--- src/rtl/mux_4_1_arb_v_if.sv ---
// rtl/mux_4_1_arb_v_if.sv - four source channels and one sink channel of the 4:1 arbitrating mux
interface mux_4_1_arb_v_if #(
    parameter int P_WIDTH = 8
);
    logic [P_WIDTH-1:0] i_a_data;
    logic               i_a_valid;
    logic               o_a_ready;
    logic [P_WIDTH-1:0] i_b_data;
    logic               i_b_valid;
    logic               o_b_ready;
    logic [P_WIDTH-1:0] i_c_data;
    logic               i_c_valid;
    logic               o_c_ready;
    logic [P_WIDTH-1:0] i_d_data;
    logic               i_d_valid;
    logic               o_d_ready;
    logic [P_WIDTH-1:0] o_data;
    logic [1:0]         o_src;
    logic               o_valid;
    logic               i_ready;

    modport master (
        output i_a_data, i_a_valid, i_b_data, i_b_valid,
        output i_c_data, i_c_valid, i_d_data, i_d_valid, i_ready,
        input  o_a_ready, o_b_ready, o_c_ready, o_d_ready,
        input  o_data, o_src, o_valid
    );

    modport slave (
        input  i_a_data, i_a_valid, i_b_data, i_b_valid,
        input  i_c_data, i_c_valid, i_d_data, i_d_valid, i_ready,
        output o_a_ready, o_b_ready, o_c_ready, o_d_ready,
        output o_data, o_src, o_valid
    );
endinterface

--- src/rtl/mux_4_1_arb_v.sv ---
// rtl/mux_4_1_arb_v.sv - 4:1 arbitrating mux with valid/ready handshakes and a registered output stage
module mux_4_1_arb_v #(
    parameter int P_WIDTH = 8,
    parameter bit P_RR    = 1'b1
) (
    input  logic                 i_clk,
    input  logic                 i_rst_n,
    mux_4_1_arb_v_if.slave       bus
);
    logic [P_WIDTH-1:0] data_q, data_d;
    logic [1:0]         src_q, src_d;
    logic               valid_q, valid_d;
    logic [1:0]         last_q, last_d;

    logic [3:0]         req;
    logic [P_WIDTH-1:0] data_arr [4];
    logic               ld;
    logic [3:0]         grant;
    logic [1:0]         grant_idx;
    logic               grant_any;
    logic [1:0]         idx;

    assign req         = {bus.i_d_valid, bus.i_c_valid, bus.i_b_valid, bus.i_a_valid};
    assign data_arr[0] = bus.i_a_data;
    assign data_arr[1] = bus.i_b_data;
    assign data_arr[2] = bus.i_c_data;
    assign data_arr[3] = bus.i_d_data;

    // The register can take a beat when empty or when its current beat leaves this cycle.
    assign ld = ~valid_q | bus.i_ready;

    // First requester wins, scanning from the slot after the last winner (RR) or from a (fixed).
    always_comb begin
        grant_any = 1'b0;
        grant_idx = 2'd0;
        idx       = 2'd0;
        for (int i = 0; i < 4; i++) begin
            idx = P_RR ? (last_q + 2'(i + 1)) : 2'(i);
            if (!grant_any && req[idx]) begin
                grant_any = 1'b1;
                grant_idx = idx;
            end
        end
        grant = grant_any ? (4'b0001 << grant_idx) : 4'b0000;
    end

    // Gating with reset keeps every source handshake blocked while reset is held.
    assign bus.o_a_ready = ld & grant[0] & i_rst_n;
    assign bus.o_b_ready = ld & grant[1] & i_rst_n;
    assign bus.o_c_ready = ld & grant[2] & i_rst_n;
    assign bus.o_d_ready = ld & grant[3] & i_rst_n;

    always_comb begin
        valid_d = valid_q;
        data_d  = data_q;
        src_d   = src_q;
        last_d  = last_q;
        if (ld) begin
            valid_d = grant_any;
            if (grant_any) begin
                data_d = data_arr[grant_idx];
                src_d  = grant_idx;
                if (P_RR) begin
                    last_d = grant_idx;
                end
            end
        end
    end

    always_ff @(posedge i_clk or negedge i_rst_n) begin
        if (!i_rst_n) begin
            valid_q <= 1'b0;
            data_q  <= '0;
            src_q   <= 2'd0;
            last_q  <= 2'd3;
        end else begin
            valid_q <= valid_d;
            data_q  <= data_d;
            src_q   <= src_d;
            last_q  <= last_d;
        end
    end

    assign bus.o_data  = data_q;
    assign bus.o_src   = src_q;
    assign bus.o_valid = valid_q;
endmodule

--- src/flat_wrapper.sv ---
// flat-port wrapper written by rule: the top's interface ports become plain ports
module mux_4_1_arb_v_flat 
#(
    parameter int P_WIDTH = 8,
    parameter bit P_RR    = 1'b1
)
  (i_clk, i_rst_n, bus_i_a_data, bus_i_a_valid, bus_i_b_data, bus_i_b_valid, bus_i_c_data, bus_i_c_valid, bus_i_d_data, bus_i_d_valid, bus_i_ready, bus_o_a_ready, bus_o_b_ready, bus_o_c_ready, bus_o_d_ready, bus_o_data, bus_o_src, bus_o_valid);
  mux_4_1_arb_v_if #(.P_WIDTH(P_WIDTH)) bus_i ();
  input  logic i_clk;
  input  logic i_rst_n;
  input wire logic [$bits(bus_i.i_a_data)-1:0] bus_i_a_data;
  input wire logic [$bits(bus_i.i_a_valid)-1:0] bus_i_a_valid;
  input wire logic [$bits(bus_i.i_b_data)-1:0] bus_i_b_data;
  input wire logic [$bits(bus_i.i_b_valid)-1:0] bus_i_b_valid;
  input wire logic [$bits(bus_i.i_c_data)-1:0] bus_i_c_data;
  input wire logic [$bits(bus_i.i_c_valid)-1:0] bus_i_c_valid;
  input wire logic [$bits(bus_i.i_d_data)-1:0] bus_i_d_data;
  input wire logic [$bits(bus_i.i_d_valid)-1:0] bus_i_d_valid;
  input wire logic [$bits(bus_i.i_ready)-1:0] bus_i_ready;
  output wire logic [$bits(bus_i.o_a_ready)-1:0] bus_o_a_ready;
  output wire logic [$bits(bus_i.o_b_ready)-1:0] bus_o_b_ready;
  output wire logic [$bits(bus_i.o_c_ready)-1:0] bus_o_c_ready;
  output wire logic [$bits(bus_i.o_d_ready)-1:0] bus_o_d_ready;
  output wire logic [$bits(bus_i.o_data)-1:0] bus_o_data;
  output wire logic [$bits(bus_i.o_src)-1:0] bus_o_src;
  output wire logic [$bits(bus_i.o_valid)-1:0] bus_o_valid;
  assign bus_i.i_a_data = bus_i_a_data;
  assign bus_i.i_a_valid = bus_i_a_valid;
  assign bus_i.i_b_data = bus_i_b_data;
  assign bus_i.i_b_valid = bus_i_b_valid;
  assign bus_i.i_c_data = bus_i_c_data;
  assign bus_i.i_c_valid = bus_i_c_valid;
  assign bus_i.i_d_data = bus_i_d_data;
  assign bus_i.i_d_valid = bus_i_d_valid;
  assign bus_i.i_ready = bus_i_ready;
  assign bus_o_a_ready = bus_i.o_a_ready;
  assign bus_o_b_ready = bus_i.o_b_ready;
  assign bus_o_c_ready = bus_i.o_c_ready;
  assign bus_o_d_ready = bus_i.o_d_ready;
  assign bus_o_data = bus_i.o_data;
  assign bus_o_src = bus_i.o_src;
  assign bus_o_valid = bus_i.o_valid;
  mux_4_1_arb_v #(.P_WIDTH(P_WIDTH), .P_RR(P_RR)) u_core (.i_clk(i_clk), .i_rst_n(i_rst_n), .bus(bus_i));
endmodule
--- config.mk ---
export PLATFORM = asap7
export DESIGN_NAME = mux_4_1_arb_v_flat
export DESIGN_NICKNAME = d
export VERILOG_FILES = /design/src/rtl/mux_4_1_arb_v_if.sv /design/src/rtl/mux_4_1_arb_v.sv /design/src/flat_wrapper.sv
export SDC_FILE = /design/constraint.sdc
export NUM_CORES = 1
export LEC_CHECK = 0
export BUFFER_PORTS_ARGS = -buffer_cell BUFx2_ASAP7_75t_R
export CAP_MARGIN = 20
export CORE_ASPECT_RATIO = 1.4
export CORE_MARGIN = 3
export CORE_UTILIZATION = 49
export CORNER = TC
export CTS_BUF_LIST = BUFx2_ASAP7_75t_R BUFx4_ASAP7_75t_R BUFx8_ASAP7_75t_R
export CTS_CLUSTER_SIZE = 25
export DETAILED_ROUTE_END_ITERATION = 10
export GPL_TIMING_DRIVEN = 0
export PLACE_DENSITY = 0.83
export SLEW_MARGIN = 0
export SYNTH_ARGS = -nofsm -noshare
export SYNTH_HDL_FRONTEND = slang
export SYNTH_SLANG_ARGS = --single-unit
--- constraint.sdc ---
# times in ps, capacitances in fF
create_clock -name i_clk -period 390 [get_ports i_clk]
set_clock_uncertainty 5 [all_clocks]
set_input_delay 39 -clock i_clk [delete_from_list [all_inputs] [get_ports i_clk]]
set_output_delay 39 -clock i_clk [all_outputs]
set_load 5 [all_outputs]
Yosys cells after proc, flatten, opt, wreduce, memory -nomap -nowiden
Index checks and enable logic that the tools add are counted.
- flip-flop bits (word level): 13
- $add $sub $neg: 3
- magnitude comparators: 5
- shift-type cells: 1
- multiplexer cells: 20
- bitwise logic cells: 11
- reductions and logical operators: 7
- operator list (operator ; number):
    $bmux 8 s2 ; 1
    $mux 8 ; 2
    $lt 2x3->1 const B ; 4
    $and 1x1->1 ; 8
    $bmux 1 s2 ; 4
    $mux 1 ; 8
    $mux 2 ; 4
    $add 2x2->2 const B ; 2
    $mux 4 ; 1
    $shl 1x2->4 const A ; 1
    $ge 3x3->1 const B ; 1
    $logic_and 1x1->1 ; 3
    $logic_not 1->1 ; 3
    $not 2->3 ; 1
    $add 2x1->2 const B ; 1
    $reduce_and 2->1 ; 1
    $not 1->1 ; 1
    $or 1x1->1 ; 1

Longest topological paths before layout
Gate-level depths: netlist of the first run.
- depth in word-level cells: 17
- gate-level depth with buffers: 7
- mapped depth without buffers: 5

Least setup slack after synthesis of the first run
OpenSTA, ideal clock, no wires.
- path type: flip-flop to output port
- start point: register u_core.last_q[0]
- end point: output bus_o_b_ready
- arrival: 259.2 ps
- path slack: 86.8 ps
- stages on the path, launching flop included: 5
- path buffers: 1
- path through: DFFASRHQNx1 > AOI221x1 > OAI21x1 > BUFx6f > AND4x1
- longest elaborated chain between the ends: 17
- elaborated cells between the ends (all ways): 29
- ends and longest elaborated chain (element ; line ; source):
    from (decl) ; mux_4_1_arb_v.sv:13 ; logic [1:0] last_q, last_d;
    from (signal assigned) ; mux_4_1_arb_v.sv:80 ; last_q <= last_d;
    $add 2x1->2 ; mux_4_1_arb_v.sv:38 ; idx = P_RR ? (last_q + 2'(i + 1)) : 2'(i);
    $bmux 1 s2 ; mux_4_1_arb_v.sv:39 ; if (!grant_any && req[idx]) begin
    $mux 1 (implied by the code) ; mux_4_1_arb_v.sv:39 ;
    $mux 1 ; mux_4_1_arb_v.sv:39 ;
    $logic_not 1->1 ; mux_4_1_arb_v.sv:39 ;
    $logic_and 1x1->1 ; mux_4_1_arb_v.sv:39 ;
    $mux 1 ; mux_4_1_arb_v.sv:39 ;
    $logic_not 1->1 ; mux_4_1_arb_v.sv:39 ;
    $logic_and 1x1->1 ; mux_4_1_arb_v.sv:39 ;
    $mux 1 ; mux_4_1_arb_v.sv:39 ;
    $logic_not 1->1 ; mux_4_1_arb_v.sv:39 ;
    $logic_and 1x1->1 ; mux_4_1_arb_v.sv:39 ;
    $mux 2 ; mux_4_1_arb_v.sv:39 ;
    $shl 1x2->4 ; mux_4_1_arb_v.sv:44 ; grant = grant_any ? (4'b0001 << grant_idx) : 4'b0000;
    $mux 4 (*) ; mux_4_1_arb_v.sv:44 ;
    $and 1x1->1 (*) (2 in series) ; mux_4_1_arb_v.sv:49 ; assign bus.o_b_ready = ld & grant[1] & i_rst_n;
    to (decl) ; flat_wrapper.sv:21 ; output wire logic [$bits(bus_i.o_b_ready)-1:0] bus_o_b_ready;
Every way passes the cells marked *; elsewhere a longest branch is shown, timed or not. The select of a mux whose other input is x is not followed.

Worst setup path in the final report of the first run
Ends and elaborated chain as after synthesis.

==> impl_metrics.csv, run 1 <==
group,metric,value,unit
status,status,"complete, no violations",
worst_setup_path,path_common_cell,"BUFx6f",
worst_setup_path,critPathArrivalTime,331,ps
worst_setup_path,r2r_slack,91,ps
sta,worstMarginPinSlew,92.3,ps
final_layout,syn2layout_area_growth,42.2,%
synthesis,synth_comb_area_leader,"compound AO/OA/AOI/OAI gates",
drt,drt-initial-drc-count,29,
grt,grt_pass1_wl,672,um
synthesis,ys_types,23,
drt,wl_per_cell,1.98,um
synthesis,synth.most_common_cell,"AO21x1",
placed_design,io_buffers,53,
floorplanning,die-area,131,um2
clocking,cts_made_buffers,3,
drt,via_per_inst,6.08,
placed_design,place_area,20.0,um2
drt,drc,0,
sta,setup_violations,0,
synthesis,synth_compound_area_share,41.5,%
floorplanning,chipHeight,12.4,um
synthesis,yosysTopAreaCell,"DFFASRHQNx1",
power,finalPower,0.000192,W
floorplanning,core,26.9,um2
placed_design,gp_congestion,0.532,
final_layout,fin_area,20.4,um2
synthesis,syn-cell-area,14.3,um2
clocking,cts-root-buf,"BUFx2",
synthesis,synth_flop_cell,"DFFASRHQNx1",
final_layout,layout-drive-gt1-share,56.9,%
clocking,clk_pin_slew,21,ps
synthesis,synth_top_area_share,34.4,%
synthesis,syn_inst,111,
drt,firstDrtPassIters,2,
floorplanning,dieWidth,10.6,um
sta,hold_viol_final,0,
clocking,htree_levels,1,
synthesis,synthXorXnorAreaFrac,0,%
hold_path,hold_class,"in -> async",
worst_setup_path,crit_path_end_kind,"primary output",
sta,max_clock_freq,2670,MHz
final_layout,num_antenna_cells,0,
worst_setup_path,worst_path_max_delay_cell,"DFFASRHQNx1",
power,ir_drop,4.62,mV
synthesis,netlist_top_cells_count,"AO21x1, OA211x2, INVx1, DFFASRHQNx1, AND2x2",
sta,rsz0062_at_grt,"false",
synthesis,async_reset_ff_share,100,%
worst_setup_path,r2r_start,"u_core.last_q[0]",
floorplanning,start_util,53.1,%
synthesis,synth.area.top_cells,"DFFASRHQNx1, OA211x2, AO21x1",
worst_setup_path,start_kind,"register",
sta,tns,0,ps
sta,period_share,96.2,%
drt,antenna_left,0,
grt,grt_max_degree,18,
synthesis,ys_ff_latch,13,
worst_setup_path,path_delay_family,"buffers and inverters",
grt,groute.usage.overall,4.11,%
grt,grt_overflow,0,
worst_setup_path,worstPathRequired,346,ps
clocking,cts_tree,"done",
worst_setup_path,rr_worst_depth,7,
grt,grt_pass1_vias,1378,
worst_setup_path,critical-path-max-stage-delay,76,ps
clocking,ctsLongestPathBuffers,2,
worst_setup_path,crit_type,"reg -> out",
worst_setup_path,rr_endpoint,"u_core.bus.o_data[3]",
final_layout,fill_cells,156,
synthesis,ys_seq_area_share,34.4,%
clocking,clock_sink_count,13,
floorplanning,core.rowCount,22,
floorplanning,io_pins,54,
sta,relSlewSlack,71.2,%
sta,layout_min_cycle_time,375,ps
run,max_cap_viol_count,0,
synthesis,yosysWarnings,1,
worst_setup_path,path_buf_inv,3,
placed_design,dp_hpwl,409,um
clocking,clk_latency,41,ps
synthesis,synthAdderAreaFrac,0,%
final_layout,nNetsFinal,221,
power,powerDensity,9410,mW/mm2
worst_setup_path,worstPathCellList,"NAND2x1 -> OA211x2 -> BUFx6f -> OAI21x1 -> BUFx6f -> AND4x1 -> BUFx2",
drt,wirelength,445,um
synthesis,avgSynthCellArea,0.129,um2
drt,via_count,1367,
synthesis,yosys.area_share.simple,14.2,%
sta,report.final.slew_viol_count,0,
power,leakagePower,14.3,nW
worst_setup_path,critPathMaxFanout,10,
## kinds of logic (layout without fill, tap and decap cells)
logic type,count (synthesis),count (layout)
buf+inv,23,81
compound gates,52,52
simple gates,22,22
flops,13,13
other cells,1,13
## worst register-to-register path: stages (launching register included)
cell and delay [ps]:
DFFASRHQNx1 76, NAND2x1 17, OA211x2 39, BUFx6f 22, OAI21x1 41, BUFx6f 36
AO21x1 20, AO221x2 27
## area by class of cell
class,instances,area (um2),share of cell area (%)
Multi-Input combinational cell,74,7.98,39.2
Sequential cell,13,4.93,24.2
Timing Repair Buffer,54,3.94,19.3
Tap cell,44,1.28,6.30
Inverter,17,0.758,3.72
Buffer,6,0.612,3.01
Tie cell,13,0.569,2.79
Clock buffer,4,0.292,1.43
## metal layers
metal  wire length, um  up-vias  global-route usage (%)
M2                 112      691                    5.76
M4                 100       28                    4.36
M3                 178      110                    7.21
M1                   -      538                       -
M5                  54        0                    3.38
M6                   0        0                       0
M7                   0        -                       0
## flip-flops by register name, summed over array words and instances, names as in the netlist
signal and cells:
u_core.bus.o_data 8, u_core.bus.o_src 2, u_core.last_q 2, u_core.bus.o_valid 1
## where the power goes
part / internal [W] / switching, W
clock network: 0.0000104 / 0.0000115
logic: 0.0000542 / 0.0000598
registers: 0.0000506 / 0.00000514
## layout by cell type, fill, tap and decap left out, types with 4 or more instances in the layout
cell type,n
BUFx2,60
AO221x2,7
AND2x2,9
OA211x2,18
TIEHIx1,13
INVx1,16
AO21x1,19
NOR2x1,4
DFFASRHQNx1,13
## metrics by stage
stage	setup slack (ps)	util, %	std cells	hold WS, ps
global placement	54.6	74.2	220	42.4
CTS	2.80	75.5	225	9.41
floorplan	86.8	-	123	7.33
finish	14.9	75.5	225	9.87
detailed placement	51.4	74.2	220	43.4
global route	2.11	75.5	225	10.8
## how the worst max path moves through the flow
stage,endpoint,from,cells after the start
finish,bus_o_b_ready,u_core.last_q[0],7
CTS,bus_o_d_ready,u_core.last_q[0],5
global route,bus_o_d_ready,u_core.last_q[0],5
detailed placement,bus_o_d_ready,u_core.last_q[0],5
global placement,bus_o_b_ready,u_core.last_q[0],5
floorplan,bus_o_b_ready,u_core.last_q[0],4
## what timing repair did
action,CTS,global route
endpoints found under the hold margin,11,0
resized for setup,0,0
setup buffers,0,0
hold buffers,1,0
setup endpoints to repair,0,2
Power figures use the tool's default switching activity.
==> run 2: changes to the inputs <==
PLACE_DENSITY = 0.82   (was 0.83)
==> impl_metrics.csv, run 2 (synthesis results as in run 1) <==
group,metric,value,unit
status,status,"complete, no violations",
sta,rsz0062_at_grt,"false",
sta,period_share,92.2,%
drt,dr_wl_m3,169,um
clocking,ctsLongestPathBuffers,2,
power,p_int,0.000117,W
floorplanning,core,26.9,um2
run,max_cap_viol_count,0,
hold_path,hold_class,"in -> async",
drt,drt-initial-drc-count,47,
worst_setup_path,path_buf_inv,3,
drt,m4_length,103,um
power,p_comb_share,59.8,%
power,p_sw_share,39.7,%
clocking,htree_levels,1,
final_layout,fill_cells,179,
clocking,clk_pin_slew,22,ps
final_layout,nNetsFinal,223,
final_layout,final-seq-area,4.93,um2
clocking,cts-root-buf,"BUFx2",
drt,via_per_inst,5.98,
floorplanning,chipHeight,12.4,um
final_layout,layout-drive-gt1-share,57.4,%
worst_setup_path,critPathArrivalTime,316,ps
sta,report.final.slew_viol_count,0,
clocking,clock_sink_count,13,
worst_setup_path,critPathMaxFanout,10,
worst_setup_path,crit_path_end_kind,"primary output",
power,ir_drop,5.36,mV
final_layout,num_antenna_cells,0,
power,clkPwrFrac,11.4,%
power,p_seq_share,28.8,%
power,switching_power,0.0000770,W
worst_setup_path,start_kind,"register",
drt,drc,0,
floorplanning,die-area,131,um2
drt,antenna_left,0,
worst_setup_path,critical-path-max-stage-delay,78,ps
placed_design,dp_hpwl,400,um
sta,hold_viol_final,0,
final_layout,final_cell_mix,"BUFx2, AO21x1, OA211x2",
sta,relSlewSlack,72.1,%
placed_design,gp_congestion,0.527,
sta,max_clock_freq,2780,MHz
grt,groute.usage.overall,3.99,%
drt,wl_per_cell,1.91,um
drt,via_count,1358,
floorplanning,core.rowCount,22,
worst_setup_path,crit_type,"reg -> out",
grt,grt_pass1_wl,644,um
placed_design,io_buffers,53,
clocking,cts_made_buffers,3,
drt,wirelength,433,um
worst_setup_path,path_delay_family,"simple AND/OR/NAND/NOR gates",
sta,worstMarginPinSlew,89.4,ps
worst_setup_path,worstPathCellList,"NAND2x1 -> OA211x2 -> BUFx6f -> BUFx3 -> OR2x2 -> AND5x1 -> BUFx2",
placed_design,place_ws,53.0,ps
clocking,ctsResizeCount,0,
floorplanning,io_pins,54,
sta,setup_violations,0,
sta,tns,0,ps
sta,layout_min_cycle_time,360,ps
power,powerDensity,9450,mW/mm2
floorplanning,start_util,53.1,%
grt,grt_max_degree,18,
clocking,clk_latency,41,ps
drt,routedLengthm2,105,um
sta,timing.final.ws_setup,30.3,ps
worst_setup_path,worstPathRequired,346,ps
worst_setup_path,worst_path_max_delay_cell,"DFFASRHQNx1",
final_layout,final_common_cell,"BUFx2",
final_layout,largest_reg_flops,8,
final_layout,multi_input_area,7.98,um2
drt,firstDrtPassIters,4,
grt,grt_overflow,0,
final_layout,syn2layout_area_growth,43.4,%
power,leakagePower,14.5,nW
power,finalPower,0.000194,W
floorplanning,dieWidth,10.6,um
clocking,cts_tree,"done",
grt,grt_pass1_vias,1363,
run 2: cell types whose count changed in the layout (fill, tap and decap cells not counted):
cell	change
BUFx3	+2
run 2: timing repair:
| action | in CTS | in global routing |
|---|---|---|
| hold buffers | 1 | 0 |
| setup endpoints to repair | 0 | 2 |
| endpoints found under the hold margin | 11 | 0 |
| setup buffers | 0 | 2 |
run 2: worst reg2reg max path, delay by kind of cell (launching register included):
family / cells / stage delay, ps
AOI/OAI and AO/OA: 4 / 154
buffers and inverters: 1 / 50
DFF: 1 / 76
run 2: power by group through the flow:
stage / clock [W] / combinational [W] / sequential, W
floorplan: 0 / 0.0000874 / 0.0000561
global placement: 0 / 0.000114 / 0.0000567
detailed placement: 0 / 0.000115 / 0.0000570
CTS: 0.0000225 / 0.000115 / 0.0000559
global route: 0.0000234 / 0.000123 / 0.0000565
finish: 0.0000222 / 0.000116 / 0.0000558
run 2: per-layer routing:
metal / part of all wire, % / GRT usage [%]
M2: 24 / 5.81
M3: 39 / 6.70
M4: 24 / 4.17
M5: 13 / 3.47
M6: 0 / 0
M7: 0 / 0
run 2: cell type report:
| type | count | share of cell area, % |
|---|---|---|
| Buffer | 6 | 2.98 |
| Clock buffer | 4 | 1.42 |
| Inverter | 17 | 3.69 |
| Multi-Input combinational cell | 74 | 38.8 |
| Sequential cell | 13 | 24.0 |
| Tap cell | 44 | 6.25 |
| Tie cell | 13 | 2.77 |
| Timing Repair Buffer | 56 | 20.0 |
run 2: path summary, 6_finish.rpt:
| check | start | end | slack, ps | depth (start not counted) |
|---|---|---|---|---|
| worst max register to register | u_core.last_q[0] | u_core.bus.o_data[5] | 100 | 5 |
| worst min register to register | u_core.bus.o_src[0] | u_core.bus.o_src[0] | 52 | 1 |
| max in group asynchronous | i_rst_n | u_core.last_q[1] | 327 | 2 |
| worst max-delay path | u_core.last_q[0] | bus_o_a_ready | 30 | 7 |
| min in group i_clk | bus_i_ready | u_core.bus.o_valid | 19 | 3 |
| worst min-delay path | i_rst_n | u_core.bus.o_valid | 10 | 2 |
run 2: stage by stage:
| stage | cell area (um2) | hold slack, ps | utilization [%] | instances |
|---|---|---|---|---|
| 6_report | 20.5 | 10.2 | 76.2 | 227 |
| 5_1_grt | 20.5 | 12.1 | 76.2 | 227 |
| 4_1_cts | 20.4 | 10.4 | 75.5 | 225 |
| 3_5_place_dp | 20.0 | 43.4 | 74.2 | 220 |
| 3_3_place_gp | 20.0 | 42.6 | 74.2 | 220 |
| 2_1_floorplan | 14.8 | 7.33 | - | 123 |
